### src/rtl/drp_resp_pkg.sv
// Shared widths and FSM encoding for the DRP responder.
package drp_resp_pkg;

    localparam int DRP_AW = 5;
    localparam int DRP_DW = 16;
    localparam int CNT_W  = 4;

    typedef enum logic {
        ST_IDLE = 1'b0,
        ST_BUSY = 1'b1
    } drp_state_e;

endpackage

### src/rtl/drp_lock_timer.sv
// Emulated PLL lock: LOCKED rises after LOCK_DLY consecutive RST_PLL-low edges.
module drp_lock_timer #(
    parameter int LOCK_DLY = 64
) (
    input  logic CLK,
    input  logic RSTX,
    input  logic RST_PLL,
    output logic LOCKED
);

    localparam logic [15:0] LOCK_MAX = 16'(LOCK_DLY);

    logic [15:0] r_cnt;
    logic        r_locked;
    logic [15:0] w_cnt_next;

    always_comb begin
        w_cnt_next = r_cnt;
        if (RST_PLL) begin
            w_cnt_next = '0;
        end else if (r_cnt != LOCK_MAX) begin
            w_cnt_next = r_cnt + 16'd1;
        end
    end

    // LOCKED follows the next count so it rises on the edge the count saturates.
    always_ff @(posedge CLK or negedge RSTX) begin
        if (!RSTX) begin
            r_cnt    <= '0;
            r_locked <= 1'b0;
        end else begin
            r_cnt    <= w_cnt_next;
            r_locked <= (w_cnt_next == LOCK_MAX);
        end
    end

    assign LOCKED = r_locked;

endmodule

### src/rtl/drp_resp.sv
// DRP responder: 32x16 register bank with fixed DRDY latency and PLL lock emulation.
// Optional protocol check of DEN-while-busy is built when DRP_RESP_ERRCHK_EN is defined.
module drp_resp
    import drp_resp_pkg::*;
#(
    parameter int RD_LAT   = 2,
    parameter int LOCK_DLY = 64
) (
    input  logic              CLK,
    input  logic              RSTX,
    input  logic              DEN,
    input  logic              DWE,
    input  logic [DRP_AW-1:0] DADDR,
    input  logic [DRP_DW-1:0] DI,
    output logic [DRP_DW-1:0] DO,
    output logic              DRDY,
    input  logic              RST_PLL,
    output logic              LOCKED,
    output logic              ERR
);

    localparam int NREG = 1 << DRP_AW;
    localparam logic [CNT_W-1:0] LAT_LOAD = CNT_W'(RD_LAT - 1);

    drp_state_e        r_state, w_state_next;
    logic [CNT_W-1:0]  r_cnt, w_cnt_next;
    logic [DRP_AW-1:0] r_addr;
    logic [DRP_DW-1:0] r_data;
    logic              r_we;
    logic              r_drdy, w_drdy_next;
    logic [DRP_DW-1:0] r_do, w_do_next;
    logic              w_capture;
    logic              w_mem_we;
    logic [DRP_DW-1:0] r_mem [NREG];

    // The DRDY cycle is still BUSY, so a DEN there is dropped like any other overlap.
    always_comb begin
        w_state_next = r_state;
        w_cnt_next   = r_cnt;
        w_drdy_next  = 1'b0;
        w_do_next    = r_do;
        w_capture    = 1'b0;
        w_mem_we     = 1'b0;
        unique case (r_state)
            ST_IDLE: begin
                if (DEN) begin
                    w_state_next = ST_BUSY;
                    w_cnt_next   = LAT_LOAD;
                    w_capture    = 1'b1;
                end
            end
            ST_BUSY: begin
                if (r_drdy) begin
                    w_state_next = ST_IDLE;
                    w_mem_we     = r_we;
                end else if (r_cnt == '0) begin
                    w_drdy_next = 1'b1;
                    if (!r_we) begin
                        w_do_next = r_mem[r_addr];
                    end
                end else begin
                    w_cnt_next = r_cnt - 1'b1;
                end
            end
        endcase
    end

    always_ff @(posedge CLK or negedge RSTX) begin
        if (!RSTX) begin
            r_state <= ST_IDLE;
            r_cnt   <= '0;
            r_addr  <= '0;
            r_data  <= '0;
            r_we    <= 1'b0;
            r_drdy  <= 1'b0;
            r_do    <= '0;
        end else begin
            r_state <= w_state_next;
            r_cnt   <= w_cnt_next;
            r_drdy  <= w_drdy_next;
            r_do    <= w_do_next;
            if (w_capture) begin
                r_addr <= DADDR;
                r_data <= DI;
                r_we   <= DWE;
            end
        end
    end

    genvar gi;
    generate
        for (gi = 0; gi < NREG; gi++) begin : g_bank
            always_ff @(posedge CLK or negedge RSTX) begin
                if (!RSTX) begin
                    r_mem[gi] <= '0;
                end else if (w_mem_we && (r_addr == DRP_AW'(gi))) begin
                    r_mem[gi] <= r_data;
                end
            end
        end
    endgenerate

`ifdef DRP_RESP_ERRCHK_EN
    logic r_err;
    always_ff @(posedge CLK or negedge RSTX) begin
        if (!RSTX) begin
            r_err <= 1'b0;
        end else if (DEN && (r_state == ST_BUSY)) begin
            r_err <= 1'b1;
        end
    end
    assign ERR = r_err;
`else
    assign ERR = 1'b0;
`endif

    drp_lock_timer #(
        .LOCK_DLY(LOCK_DLY)
    ) u_lock (
        .CLK    (CLK),
        .RSTX   (RSTX),
        .RST_PLL(RST_PLL),
        .LOCKED (LOCKED)
    );

    assign DO   = r_do;
    assign DRDY = r_drdy;

endmodule

### config.mk
export PLATFORM = ihp-sg13g2
export DESIGN_NAME = drp_resp
export DESIGN_NICKNAME = d
export VERILOG_FILES = /design/src/rtl/drp_resp_pkg.sv /design/src/rtl/drp_lock_timer.sv /design/src/rtl/drp_resp.sv
export SDC_FILE = /design/constraint.sdc
export NUM_CORES = 1
export LEC_CHECK = 0
export CORE_ASPECT_RATIO = 2
export CORE_UTILIZATION = 60
export DETAILED_ROUTE_END_ITERATION = 12
export DONT_BUFFER_PORTS = 1
export PLACE_DENSITY = 0.81
export SLEW_MARGIN = 20
export SYNTH_ARGS = -nofsm -noshare
export SYNTH_HDL_FRONTEND = slang
export SYNTH_SLANG_ARGS = --single-unit
### constraint.sdc
create_clock -name CLK -period 2 [get_ports CLK]
set_input_delay 0.2 -clock CLK [delete_from_list [all_inputs] [get_ports CLK]]
set_output_delay 0.2 -clock CLK [all_outputs]
set_load 0.01 [all_outputs]
## Word-level counts from Yosys, hierarchy flattened

Index checks and enable logic that the tools add are counted.
Widths: inputs -> output; s select.

| word-level totals | value |
|---|---|
| bits in registers | 573 |
| output and inout port bits | 19 |
| logic and storage cells | 138 |

| operators by class | value |
|---|---|
| add/sub/neg operators | 2 |
| $lt $le $gt $ge | 1 |
| equality and inequality tests | 36 |
| muxes and demuxes | 18 |
| bitwise operators | 4 |
| reduce and logical (&&, ||, !) cells | 36 |

Operator list:

| kind | number |
|---|---|
| $bmux 16 s5 | 1 |
| $eq 5x5->1 const B | 16 |
| $mux 16 | 4 |
| $eq 5x4->1 const B | 8 |
| $logic_and 1x1->1 | 32 |
| $eq 5x3->1 const B | 4 |
| $add 16x1->16 const B | 1 |
| $eq 16x7->1 const B | 1 |
| $ne 16x7->1 const B | 1 |
| $mux 4 | 3 |
| $eq 5x2->1 const B | 2 |
| $mux 1 | 8 |
| $pmux 4 s2 | 1 |
| $ge 6x6->1 const B | 1 |
| $ne 2x2->1 const B | 3 |
| $not 5->6 | 1 |
| $eq 5x1->1 const B | 1 |
| $logic_not 5->1 | 1 |
| $logic_not 4->1 | 1 |
| $reduce_and 4->1 | 1 |
| $sub 4x1->4 const B | 1 |
| $not 1->1 | 3 |
| $reduce_and 3->1 | 1 |
| $pmux 1 s2 | 1 |

## Depth between registers and ports, before layout

Gate-level depths: netlist (run 1).

| logic depth | value |
|---|---|
| depth in word-level cells | 4 |
| gate-level depth with buffers | 9 |

## Cells and area by module

From an unflattened synthesis (run 1), not the netlist that was laid out.

| second synthesis, totals | value |
|---|---|
| cell total of the unflattened synthesis | 1,803 |
| area total of the unflattened synthesis | 48,586.5 um^2 |

Modules (own cells, without submodules):

| module | times used | cells an instance | area each (um^2) | sequential area each (um^2) |
|---|---|---|---|---|
| drp_resp | 1 | 1,716 | 46,997.1 | 27,237.8 |
| drp_lock_timer | 1 | 87 | 1,589.4 | 832.8 |

## Least setup slack after synthesis (run 1)

No wires, ideal clock.

| timing path | value |
|---|---|
| kind | flip-flop to flip-flop |
| start | register r_addr[0] |
| end | register r_do[14] (netlist: DO[14]) |
| data arrival time | 1,072 ps |
| required time | 1,881 ps |
| path slack | 809 ps |
| cell stages (with the launch flop) | 8 |
| path buffers | 2 |
| path through | dfrbpq_1 -> buf_8 -> buf_4 -> mux4_1 -> and2_1 -> nor4_1 -> a221oi_1 -> a21o_1 |

| between the ends | value |
|---|---|
| word-level cells in the longest chain between the ends | 4 |

Ends and longest elaborated chain:

| element | line | RTL |
|---|---|---|
| start: declaration | drp_resp.sv:27 | `logic [DRP_AW-1:0] r_addr;` |
| start signal: assignment | drp_resp.sv:72 | `r_addr <= '0;` |
| start signal: assignment | drp_resp.sv:83 | `r_addr <= DADDR;` |
| $not 5->6 (implied by the code) | drp_resp.sv:59 | `w_do_next = r_mem[r_addr];` |
| $bmux 16 s5 | drp_resp.sv:59 |  |
| $mux 16 (implied by the code) (2 in series) | drp_resp.sv:59 |  |
| end signal: assignment | drp_resp.sv:81 | `r_do <= w_do_next;` |
| end: declaration | drp_resp.sv:31 | `logic [DRP_DW-1:0] r_do, w_do_next;` |

Every way passes these cells. The select of a mux whose other input is x is not followed.
A chain may end at the register's enable or synchronous reset.

## Final worst setup path (run 1)

| timing path | value |
|---|---|
| start | register r_addr[0] |
| end | register r_do[5] (netlist: DO[5]) |

The elaborated chain is that of the path after synthesis.

==> results.md, run 1 <==
* Run status: finished, violations left
* Violations in the final reports: max-fanout violations
* Clock net sink count at 573
* Depth of the worst register-to-register path at 8
* Mapped Cells at 1,813
* Number of buffers inserted to repair setup after CTS at 0
* Metal3 wire length at 34.8 mm
* Antenna cell count at 0
* Top area cells in the synthesized netlist: sg13g2_dfrbpq_1, sg13g2_mux2_1, sg13g2_mux4_1
* Worst clock skew at 0.0142 ns
* WHS Path Cells at 4
* Number of vias per cell after detailed routing at 7.97
* Hold Violations, Final at 0
* I/O Pins at 45
* Slew HR at 74.9%
* Static leakage at 2.21 uW
* Depth of the CTS H-tree at 4
* Power density relative to cell area at 788 nW/um^2
* Startpoint types: flip-flop
* Post-synthesis sequential element count at 573
* Post-layout min period at 1.82 ns
* Endpoints failing setup at 0
* Via count of the first global-routing pass at 17,100
* Layout overhead on the synthesized area at 8.62%
* Count of unique library cells instantiated by Yosys at 38
* Final ANT Viol Nets at 0
* Post-cts repair resize count at 0
* Maximum clock frequency at 550 MHz
* Clock buffer depth at 3
* Peak fanout along the critical path at 8
* Die span in x at 238 um
* Die height at 442 um
* Detailed placement HPWL at 69.0 mm
* Worst Hold Slack at 0.203 ns
* Metal4 routed WL at 5.62 mm
* Kind of critical path: reg -> reg
* Number of buffers added by the clock tree synthesis step at 89
* Summed negative setup slack over all endpoints at 0 ns
* Class of the most critical hold timing path: in -> reg
* Proportion of synthesized chip area in sequential cells at 56.5%
* Max-cap viol count at 0
* Type of destination of the critical path: flip-flop
* Total Routed Length at 93.0 mm
* Placement Rows at 107
* Remaining global-route overflow at 0
* Primary FF master, synth: sg13g2_dfrbpq_1
* Number of warnings reported in the yosys synthesis log at 1
* Worst Path Arrival at 2.01 ns
* Overall die area at 105,000 um^2
* Maximum vdd ir drop at 0.0217 V
* Maximum number of pins on one net before global-route repair at 18
* Number of antenna violations at the first check in global routing at 0
* Worst path cell trace: buf_1 > buf_2 > buf_1 > mux4_1 > a22oi_1 > a21oi_1 > o21ai_1 > o21ai_1
* Via count of the routed design at 16,600
* Metal2 Wirelength at 52.5 mm
* Root Buffer: sg13g2_buf_16
* Critical path's largest stage delay at 0.32 ns
* GRT Resource Usage Total at 11.5%
* Starting density of the core at 60.5%
* Pins over their fanout limit at 1
* CP top delay family: compound AO/OA/AOI/OAI gates
* RePlAce Congestion at 0.489
* Number of detailed-route iterations in the first pass at 5
* Most common cell in the netlist: sg13g2_dfrbpq_1
* Share of post-route cells with drive strength above 1 at 11.4%
* Global-route wire length before repair at 139 mm
* Syn Std Cell Area at 49,600 um^2
* Top cell type's share of synthesized area at 56.5%
* Number of gates on the worst path with buffers counted at 8
* Final Util at 65.7%
* Filler instances at 3,338
* Core Region at 82,100 um^2
* Post-synthesis net count at 1,839
* Setup repair after global routing missed its margin: false
* Buf/Inv on CP at 3
* WL/cell at 44.6 um
* DR DRC count at 0
* Largest area contributor in the synthesized netlist: sg13g2_dfrbpq_1
* Number of port buffers at 0
* Max-slew violation total from the final report at 0
* Drt first-iter violations at 1,107
* Most used standard cells in the synthesized netlist: sg13g2_dfrbpq_1, sg13g2_mux2_1, sg13g2_mux4_1
* Clock tree from TritonCTS: done
* NumNets Final at 2,104
* Endpoint required time on the critical path at 2.19 ns
* Number of well-tap cells placed at 0
* Latest clock arrival within the worst-skew pair at 0.33 ns
* Slew at the pin closest to its max-slew limit at 0.629 ns
* Crit path max-delay cell type: sg13g2_dfrbpq_1
* CTS clk-pin slew, worst paths at 0.02 ns
* Average instance area after synthesis at 27.4 um^2
* Fin crit share at 90.8%
## per-stage QoR
step	total power, uW	setup slack (ns)	cell area, um^2	std cells
floorplan	29200	0.809	49600	1813
global placement	31500	0.179	49100	1961
detailed placement	31900	0.166	49100	1961
CTS	42400	0.183	53900	2083
global route	43700	0.0859	53900	2085
finish	42500	0.183	53900	2085
## metal layers
metal   global-route usage, %  share of wire (%)  up-vias
Metal1                      -                  -     7699
Metal3                   14.9                 37      595
Metal5                      0             0.0086        -
Metal2                   32.0                 56     8309
Metal4                   1.25                6.0        6
## sequential cells by signal, indices dropped and copies added, names as in the netlist
| name | count |
|---|---|
| DRDY | 1 |
| u_lock.LOCKED | 1 |
| r_cnt | 4 |
| r_data | 16 |
| r_we | 1 |
| r_mem | 512 |
| r_addr | 5 |
| u_lock.r_cnt | 16 |
| r_state | 1 |
| DO | 16 |
## cell families after synthesis
family                    count (synthesis)  share of synthesized area, %
muxes                                   672                          29.1
DFF                                     573                          56.5
buffers and inverters                   235                          7.52
and+or+nand+nor                         220                          4.33
AOI/OAI and AO/OA                        97                          2.02
xor gates and xnor gates                 15                         0.439
other                                     1                        0.0146
## repair_timing
item,4_1_cts,5_1_grt
hold buffers,24,0
hold endpoints to repair,47,0
endpoints found under the setup margin,0,0
## cells in the final DEF (no fill, tap or decap), drive strengths merged, types with 3 or more instances in the layout
| master | count |
|---|---|
| nor4 | 16 |
| o21ai | 37 |
| and2 | 14 |
| or3 | 5 |
| buf | 466 |
| a21o | 9 |
| mux4 | 114 |
| xor2 | 3 |
| and3 | 6 |
| mux2 | 558 |
| nand2b | 15 |
| a21oi | 14 |
| xnor2 | 12 |
| nand3 | 22 |
| dfrbpq | 573 |
| nor2b | 7 |
| nand3b | 7 |
| nand2 | 41 |
| nor2 | 50 |
| nand4 | 11 |
| inv | 17 |
| a221oi | 6 |
| nor3 | 17 |
| or2 | 7 |
| dlygate4sd3 | 24 |
| a22oi | 31 |
## power breakdown
part	switching, uW	internal [uW]
Clock	3450	7070
Combinational	4290	5440
Sequential	1660	20600
## worst register-to-register path: cells and delay by family, from the launching register on
family	cells	stage delay, ns
AOI/OAI and AO/OA	4	0.64
buffers and inverters	3	0.49
DFF	1	0.32
muxes	1	0.24
## path summary, 6_finish.rpt
path | slack (ns) | start | to
max | 0.18 | r_addr[0] | DO[5]
min | 0.20 | RST_PLL | u_lock.LOCKED
max reg2reg | 0.18 | r_addr[0] | DO[5]
max in group asynchronous | 0.73 | RSTX | r_mem[45]
min reg2reg | 0.32 | r_mem[245] | r_mem[245]
min in group asynchronous | 0.29 | RSTX | r_mem[483]
## layout make-up
type | instances | area (um^2) | area share, %
Inverter | 17 | 102 | 0.188
Tie cell | 1 | 7.26 | 0.0135
Multi-Input combinational cell | 1004 | 17800 | 33.1
Timing Repair Buffer | 392 | 3490 | 6.47
Sequential cell | 573 | 28100 | 52.1
Clock buffer | 98 | 4420 | 8.20
Note: power is estimated with default switching activity, not from simulation.
==> run 2, diff against run 1 <==
CORE_MARGIN = 20   (was unset)
==> run 2 against run 1 <==
Routed wire length rose by 2.7%. Total power rose by 0.43%. Die area rose by 3.3%. First-iteration DRC count rose by 6.7%. The flow still finishes with violations (max-fanout violations). Final cell count fell by 0.29%. Non-clock buffer count fell by 6. Critical path depth fell by 1. Highest routed layer unchanged. Clock power barely moved. Global-route usage fell by 0.097 points. Worst setup slack improved by 0.0042 ns.
==> results.md, run 2 (synthesized netlist as in run 1, its figures left out) <==
* Depth of the worst register-to-register path at 7
* Sequential group share of total power at 52.2%
* Relative contribution of combinational cells to total power at 23.2%
* Worst clock skew at 0.00970 ns
* Clock group share of total power at 24.6%
* Worst Setup Slack, final at 0.188 ns
* Number of port buffers at 0
* Total power consumption of the routed design at 42,700 uW
* Maximum vdd ir drop at 0.0102 V
* Setup repair after global routing missed its margin: false
* Violations in the final reports: max-fanout violations
* Crit path max-delay cell type: sg13g2_dfrbpq_1
* Endpoints failing setup at 0
* Detailed placement HPWL at 70.8 mm
* Total Routed Length at 95.5 mm
* Hold Violations, Final at 0
* CP top delay family: simple AND/OR/NAND/NOR gates
* Switching share of total power at 22.3%
* Worst Hold End: u_lock.LOCKED
* Register containing the most flip-flops in the final layout: r_mem
* Run status: finished, violations left
* Type of destination of the critical path: flip-flop
* Clock buffer depth at 3
* Die height at 447 um
* Layout overhead on the synthesized area at 8.58%
* Number of gates on the worst path with buffers counted at 7
* Post-route cell area at 53,900 um^2
* CTS clk-pin slew, worst paths at 0.03 ns
* Number of buffers added by the clock tree synthesis step at 89
* Cell Count, Final, Fillers Out at 2,079
* Core Region at 81,400 um^2
* Max-slew violation total from the final report at 0
* GRT Resource Usage Total at 11.4%
* Cell count after placement at 1,955
* Internal Pwr Total at 33,100 uW
* Root Buffer: sg13g2_buf_16
* Number of vias per cell after detailed routing at 8.03
* WHS Path Cells at 4
* Peak fanout along the critical path at 8
* Die span in x at 243 um
* Power density relative to cell area at 792 nW/um^2
* Starting density of the core at 61.0%
* Number of well-tap cells placed at 0
* DR DRC count at 0
* NumNets Final at 2,098
* Overall die area at 109,000 um^2
* Placement Rows at 106
* Number of detailed-route iterations in the first pass at 5
* Static leakage at 2.16 uW
* Worst r2r dst: DO[4]
* Post-placement setup slack at 0.224 ns
* Most common cell after layout, fill and taps aside: sg13g2_dfrbpq_1
* Clock net sink count at 573
* Remaining global-route overflow at 0
* WL/cell at 45.9 um
* Depth of the CTS H-tree at 4
* Filler instances at 3,267
* Placed cell areas at 49,100 um^2
* RePlAce Congestion at 0.501
* Buf/Inv on CP at 2
* Final ANT Viol Nets at 0
* I/O Pins at 45
* Worst Path Arrival at 2.02 ns
* Worst reg2reg setup slack at 0.19 ns
* Post-cts repair resize count at 0
* Fin crit share at 90.6%
* Antenna cell count at 0
* Summed negative setup slack over all endpoints at 0 ns
* Post-layout min period at 1.81 ns
* Critical path's largest stage delay at 0.35 ns
* Maximum clock frequency at 552 MHz
* Maximum number of pins on one net before global-route repair at 18
* Startpoint types: flip-flop
* Class of the most critical hold timing path: in -> reg
* Share of post-route cells with drive strength above 1 at 11.3%
* Endpoint required time on the critical path at 2.20 ns
* Clock tree from TritonCTS: done
* Worst path cell trace: buf_4 > buf_1 > mux4_1 > and2_1 > nor4_1 > a221oi_1 > a21o_1
* Via count of the routed design at 16,700
* Number of antenna violations at the first check in global routing at 0
* Net Switching at 9530 uW
* Area occupied by multi-input gates at 17,800 um^2
* Max-cap viol count at 0
* Reg-to-reg startpoint: r_addr[1]
* Pins over their fanout limit at 1
* Leading cell types in the layout, fill and taps excluded: sg13g2_dfrbpq_1, sg13g2_mux2_1, sg13g2_buf_1, sg13g2_mux4_1, sg13g2_buf_16
* Slew at the pin closest to its max-slew limit at 0.389 ns
* Via count of the first global-routing pass at 17,100
* Number of flip-flops in the largest register at 512
* Global-route wire length before repair at 141 mm
* FF+latch area at 28,100 um^2
* Kind of critical path: reg -> reg
* Latest clock arrival within the worst-skew pair at 0.33 ns
* Launch instance of the worst min-delay path: RST_PLL
* Drt first-iter violations at 1,181
* Slew HR at 84.5%
## run 2: changes by cell type in the layout (fill, tap and decap cells not counted), sizes merged
cell / previous run / this run
buf: 466 / 460
## run 2: worst register-to-register path, delay by kind of cell, from the launching register on
kind            cells  stage delay (ns)
simple gates        2             0.39
buf+inv             2             0.37
compound gates      2             0.37
flops               1             0.35
mux                 1             0.20
## run 2: power by group through the flow
stage	Combinational (uW)	Clock [uW]	Sequential, uW
floorplan	7720	0	21400
global placement	9440	0	22200
detailed placement	9660	0	22300
CTS	9810	10500	22200
global route	10400	10900	22500
finish	9900	10500	22300
## run 2: worst max-delay path by stage
stage | from | endpoint | slack [ns]
global route | r_addr[1] | DO[11] | 0.09
detailed placement | r_addr[1] | DO[11] | 0.22
floorplan | r_addr[0] | DO[14] | 0.81
global placement | r_addr[1] | DO[4] | 0.26
finish | r_addr[1] | DO[4] | 0.19
CTS | r_addr[1] | DO[11] | 0.17
## run 2: per-stage QoR
step	utilization [%]	hold slack, ns
floorplan	-	0.288
global placement	60.3	0.267
detailed placement	60.3	0.267
CTS	66.2	0.125
global route	66.3	0.117
finish	66.3	0.171
## run 2: area by class of cell
type	instances	share of cell area [%]
timing repair buffer	386	6.43
multi-input combinational	1004	33.1
sequential	573	52.1
tie	1	0.0135
clock buffer	98	8.21
inverter	17	0.188
## run 2: repair_timing
item	in CTS	in global routing
hold endpoints to repair	46	0
setup buffers	0	0
hold buffers	24	0
## run 2: layer usage
metal   routed length, um  global-route usage [%]  up-vias
Metal5                  5                       0        -
Metal4               5760                    1.02        2
Metal3              35300                    14.7      601
Metal2              54400                    31.8     8423
Metal1                  -                       -     7674
==> run 3, diff against run 2 <==
CELL_PAD_IN_SITES_DETAIL_PLACEMENT = 0   (was unset)
CELL_PAD_IN_SITES_GLOBAL_PLACEMENT = 1   (was unset)
CORE_UTILIZATION = 59   (was 60)
CTS_CLUSTER_SIZE = 7   (was unset)
PLACE_DENSITY = 0.89   (was 0.81)
==> run 3 against run 2 <==
The run still ends with max-fanout violations unresolved. Final cell count rose by 0.34%. Routed wire length fell by 4.4%. Via count fell by 2.6%. Register-to-register slack worse by 0.05 ns. Sequential share of layout area decreased by 0.61 points. Total power increased by 2.8%. Cell area is 1.2% higher. Combinational power fell by 0.8%. Count of clock-buffer cells in the layout rose by 15. Sequential power about the same. Critical path depth did not move. Critical endpoint is now r_mem[318]. Largest cell class unchanged. Largest power group unchanged. Highest routed layer unchanged.
==> results.md, run 3 (synthesized netlist as in run 1, its figures left out) <==
* Leading cell types in the layout, fill and taps excluded: sg13g2_dfrbpq_1, sg13g2_mux2_1, sg13g2_buf_1, sg13g2_mux4_1, sg13g2_buf_16
* Crit path max-delay cell type: sg13g2_nand3_1
* Placement Rows at 107
* Via count of the first global-routing pass at 16,400
* Die span in x at 245 um
* Post-route cell area at 54,500 um^2
* Worst Hold Slack at 0.00406 ns
* Maximum vdd ir drop at 0.0161 V
* Post-layout min period at 1.86 ns
* Number of antenna violations at the first check in global routing at 0
* Detailed placement HPWL at 62.2 mm
* Final ANT Viol Nets at 0
* Max-slew violation total from the final report at 0
* Power density relative to cell area at 804 nW/um^2
* Relative contribution of combinational cells to total power at 22.4%
* Overall die area at 110,000 um^2
* Startpoint types: flip-flop
* Most common cell after layout, fill and taps aside: sg13g2_dfrbpq_1
* Number of detailed-route iterations in the first pass at 5
* Peak fanout along the critical path at 6
* Hold Violations, Final at 0
* Total Routed Length at 91.3 mm
* Number of buffers added by the clock tree synthesis step at 99
* Number of vias per cell after detailed routing at 7.79
* Violations in the final reports: max-fanout violations
* Fin crit share at 93.2%
* CTS clk-pin slew, worst paths at 0.02 ns
* Maximum clock frequency at 536 MHz
* Die height at 450 um
* I/O Pins at 45
* Class of the most critical hold timing path: in -> async
* Worst path cell trace: nand3_1 > nor2_2 > nand3_1 > buf_1 > nor2_2 > buf_1 > mux2_1
* GRT Resource Usage Total at 10.3%
* Register containing the most flip-flops in the final layout: r_mem
* Worst clock skew at 0.0120 ns
* Drt first-iter violations at 969
* Slew at the pin closest to its max-slew limit at 0.371 ns
* Critical path's largest stage delay at 0.32 ns
* Number of port buffers at 0
* Endpoints failing setup at 0
* Maximum number of pins on one net before global-route repair at 465
* Pins over their fanout limit at 1
* Endpoint required time on the critical path at 2.20 ns
* Global-route wire length before repair at 131 mm
* Switching share of total power at 21.8%
* Static leakage at 2.24 uW
* Depth of the CTS H-tree at 4
* Placed cell areas at 48,400 um^2
* Clock group share of total power at 27.0%
* Type of destination of the critical path: flip-flop
* DR DRC count at 0
* Layout overhead on the synthesized area at 9.87%
* Antenna cell count at 0
* Clock buffer depth at 3
* Net Switching at 9560 uW
* RePlAce Congestion at 0.487
* Clock net sink count at 573
* Run status: finished, violations left
* Internal Pwr Total at 34,300 uW
* Kind of critical path: reg -> reg
* Share of post-route cells with drive strength above 1 at 11.3%
* Via count of the routed design at 16,300
* Core Region at 82,900 um^2
* Latest clock arrival within the worst-skew pair at 0.33 ns
* Root Buffer: sg13g2_buf_16
* Number of buffers inserted to repair setup after CTS at 0
* Worst Path Arrival at 2.07 ns
* NumNets Final at 2,099
* Setup repair after global routing missed its margin: false
* Slew HR at 85.2%
* Clock tree from TritonCTS: done
* Starting density of the core at 59.9%
* Number of flip-flops in the largest register at 512
* WL/cell at 43.8 um
* Max-cap viol count at 0
* Final Util at 65.8%
* Remaining global-route overflow at 0
* Number of well-tap cells placed at 0
* Sequential group share of total power at 50.6%
-- run 3: final cells by class --
class | count | area (um^2)
Sequential cell | 573 | 28100
Tie cell | 1 | 7.26
Timing Repair Buffer | 377 | 3400
Inverter | 17 | 102
Clock inverter | 1 | 5.44
Multi-Input combinational cell | 1004 | 17800
Fill cell | 3384 | 28300
Clock buffer | 113 | 5130
-- run 3: timing repair --
item                                    in CTS  in global routing
gates resized for setup                      0                  2
endpoints found under the setup margin       0                  1
hold buffers                                24                  4
hold endpoints to repair                    40                  1
-- run 3: metrics by stage --
| stage | setup slack (ns) | instances | setup TNS, ns | total power [uW] |
|---|---|---|---|---|
| after global placement | -0.0219 | 1860 | -0.621 | 31500 |
| after global routing | 0.0228 | 2086 | 0 | 45100 |
| final | 0.136 | 2086 | 0 | 43800 |
| after CTS | 0.0824 | 1999 | 0 | 43800 |
| after detailed placement | -0.423 | 1861 | -80.40 | 31900 |
| after floorplan | 0.809 | 1813 | 0 | 29200 |
-- run 3: routing by layer --
| metal | global-route usage [%] | wire length, um |
|---|---|---|
| Metal5 | 0 | 25 |
| Metal4 | 0.568 | 3960 |
| Metal3 | 13.7 | 34700 |
| Metal2 | 29.0 | 52600 |
-- run 3: critical path, delay by kind of cell (launching register included) --
| kind | cells | cell delay, ns |
|---|---|---|
| buffers and inverters | 2 | 0.38 |
| and+or+nand+nor | 4 | 0.93 |
| muxes | 1 | 0.20 |
| DFF | 1 | 0.22 |
-- run 3: path summary, 6_finish.rpt --
check	end	slack (ns)	cells past startpoint	from
worst min-delay path	r_mem[284]	0.004	0	RSTX
worst max-delay path	r_mem[318]	0.14	7	DRDY
worst min register to register	r_mem[307]	0.31	1	r_mem[307]
worst max register to register	r_mem[318]	0.14	7	DRDY
max in group asynchronous	r_mem[463]	0.65	6	RSTX
min in group CLK	u_lock.LOCKED	0.18	4	RST_PLL
-- run 3: power by group through the flow --
stage                     logic, uW  clock network (uW)  registers [uW]
after detailed placement       9630                   0           22300
after global routing          10400               12300           22400
after global placement         9330                   0           22200
final                          9820               11900           22200
after CTS                      9720               11900           22200
after floorplan                7720                   0           21400
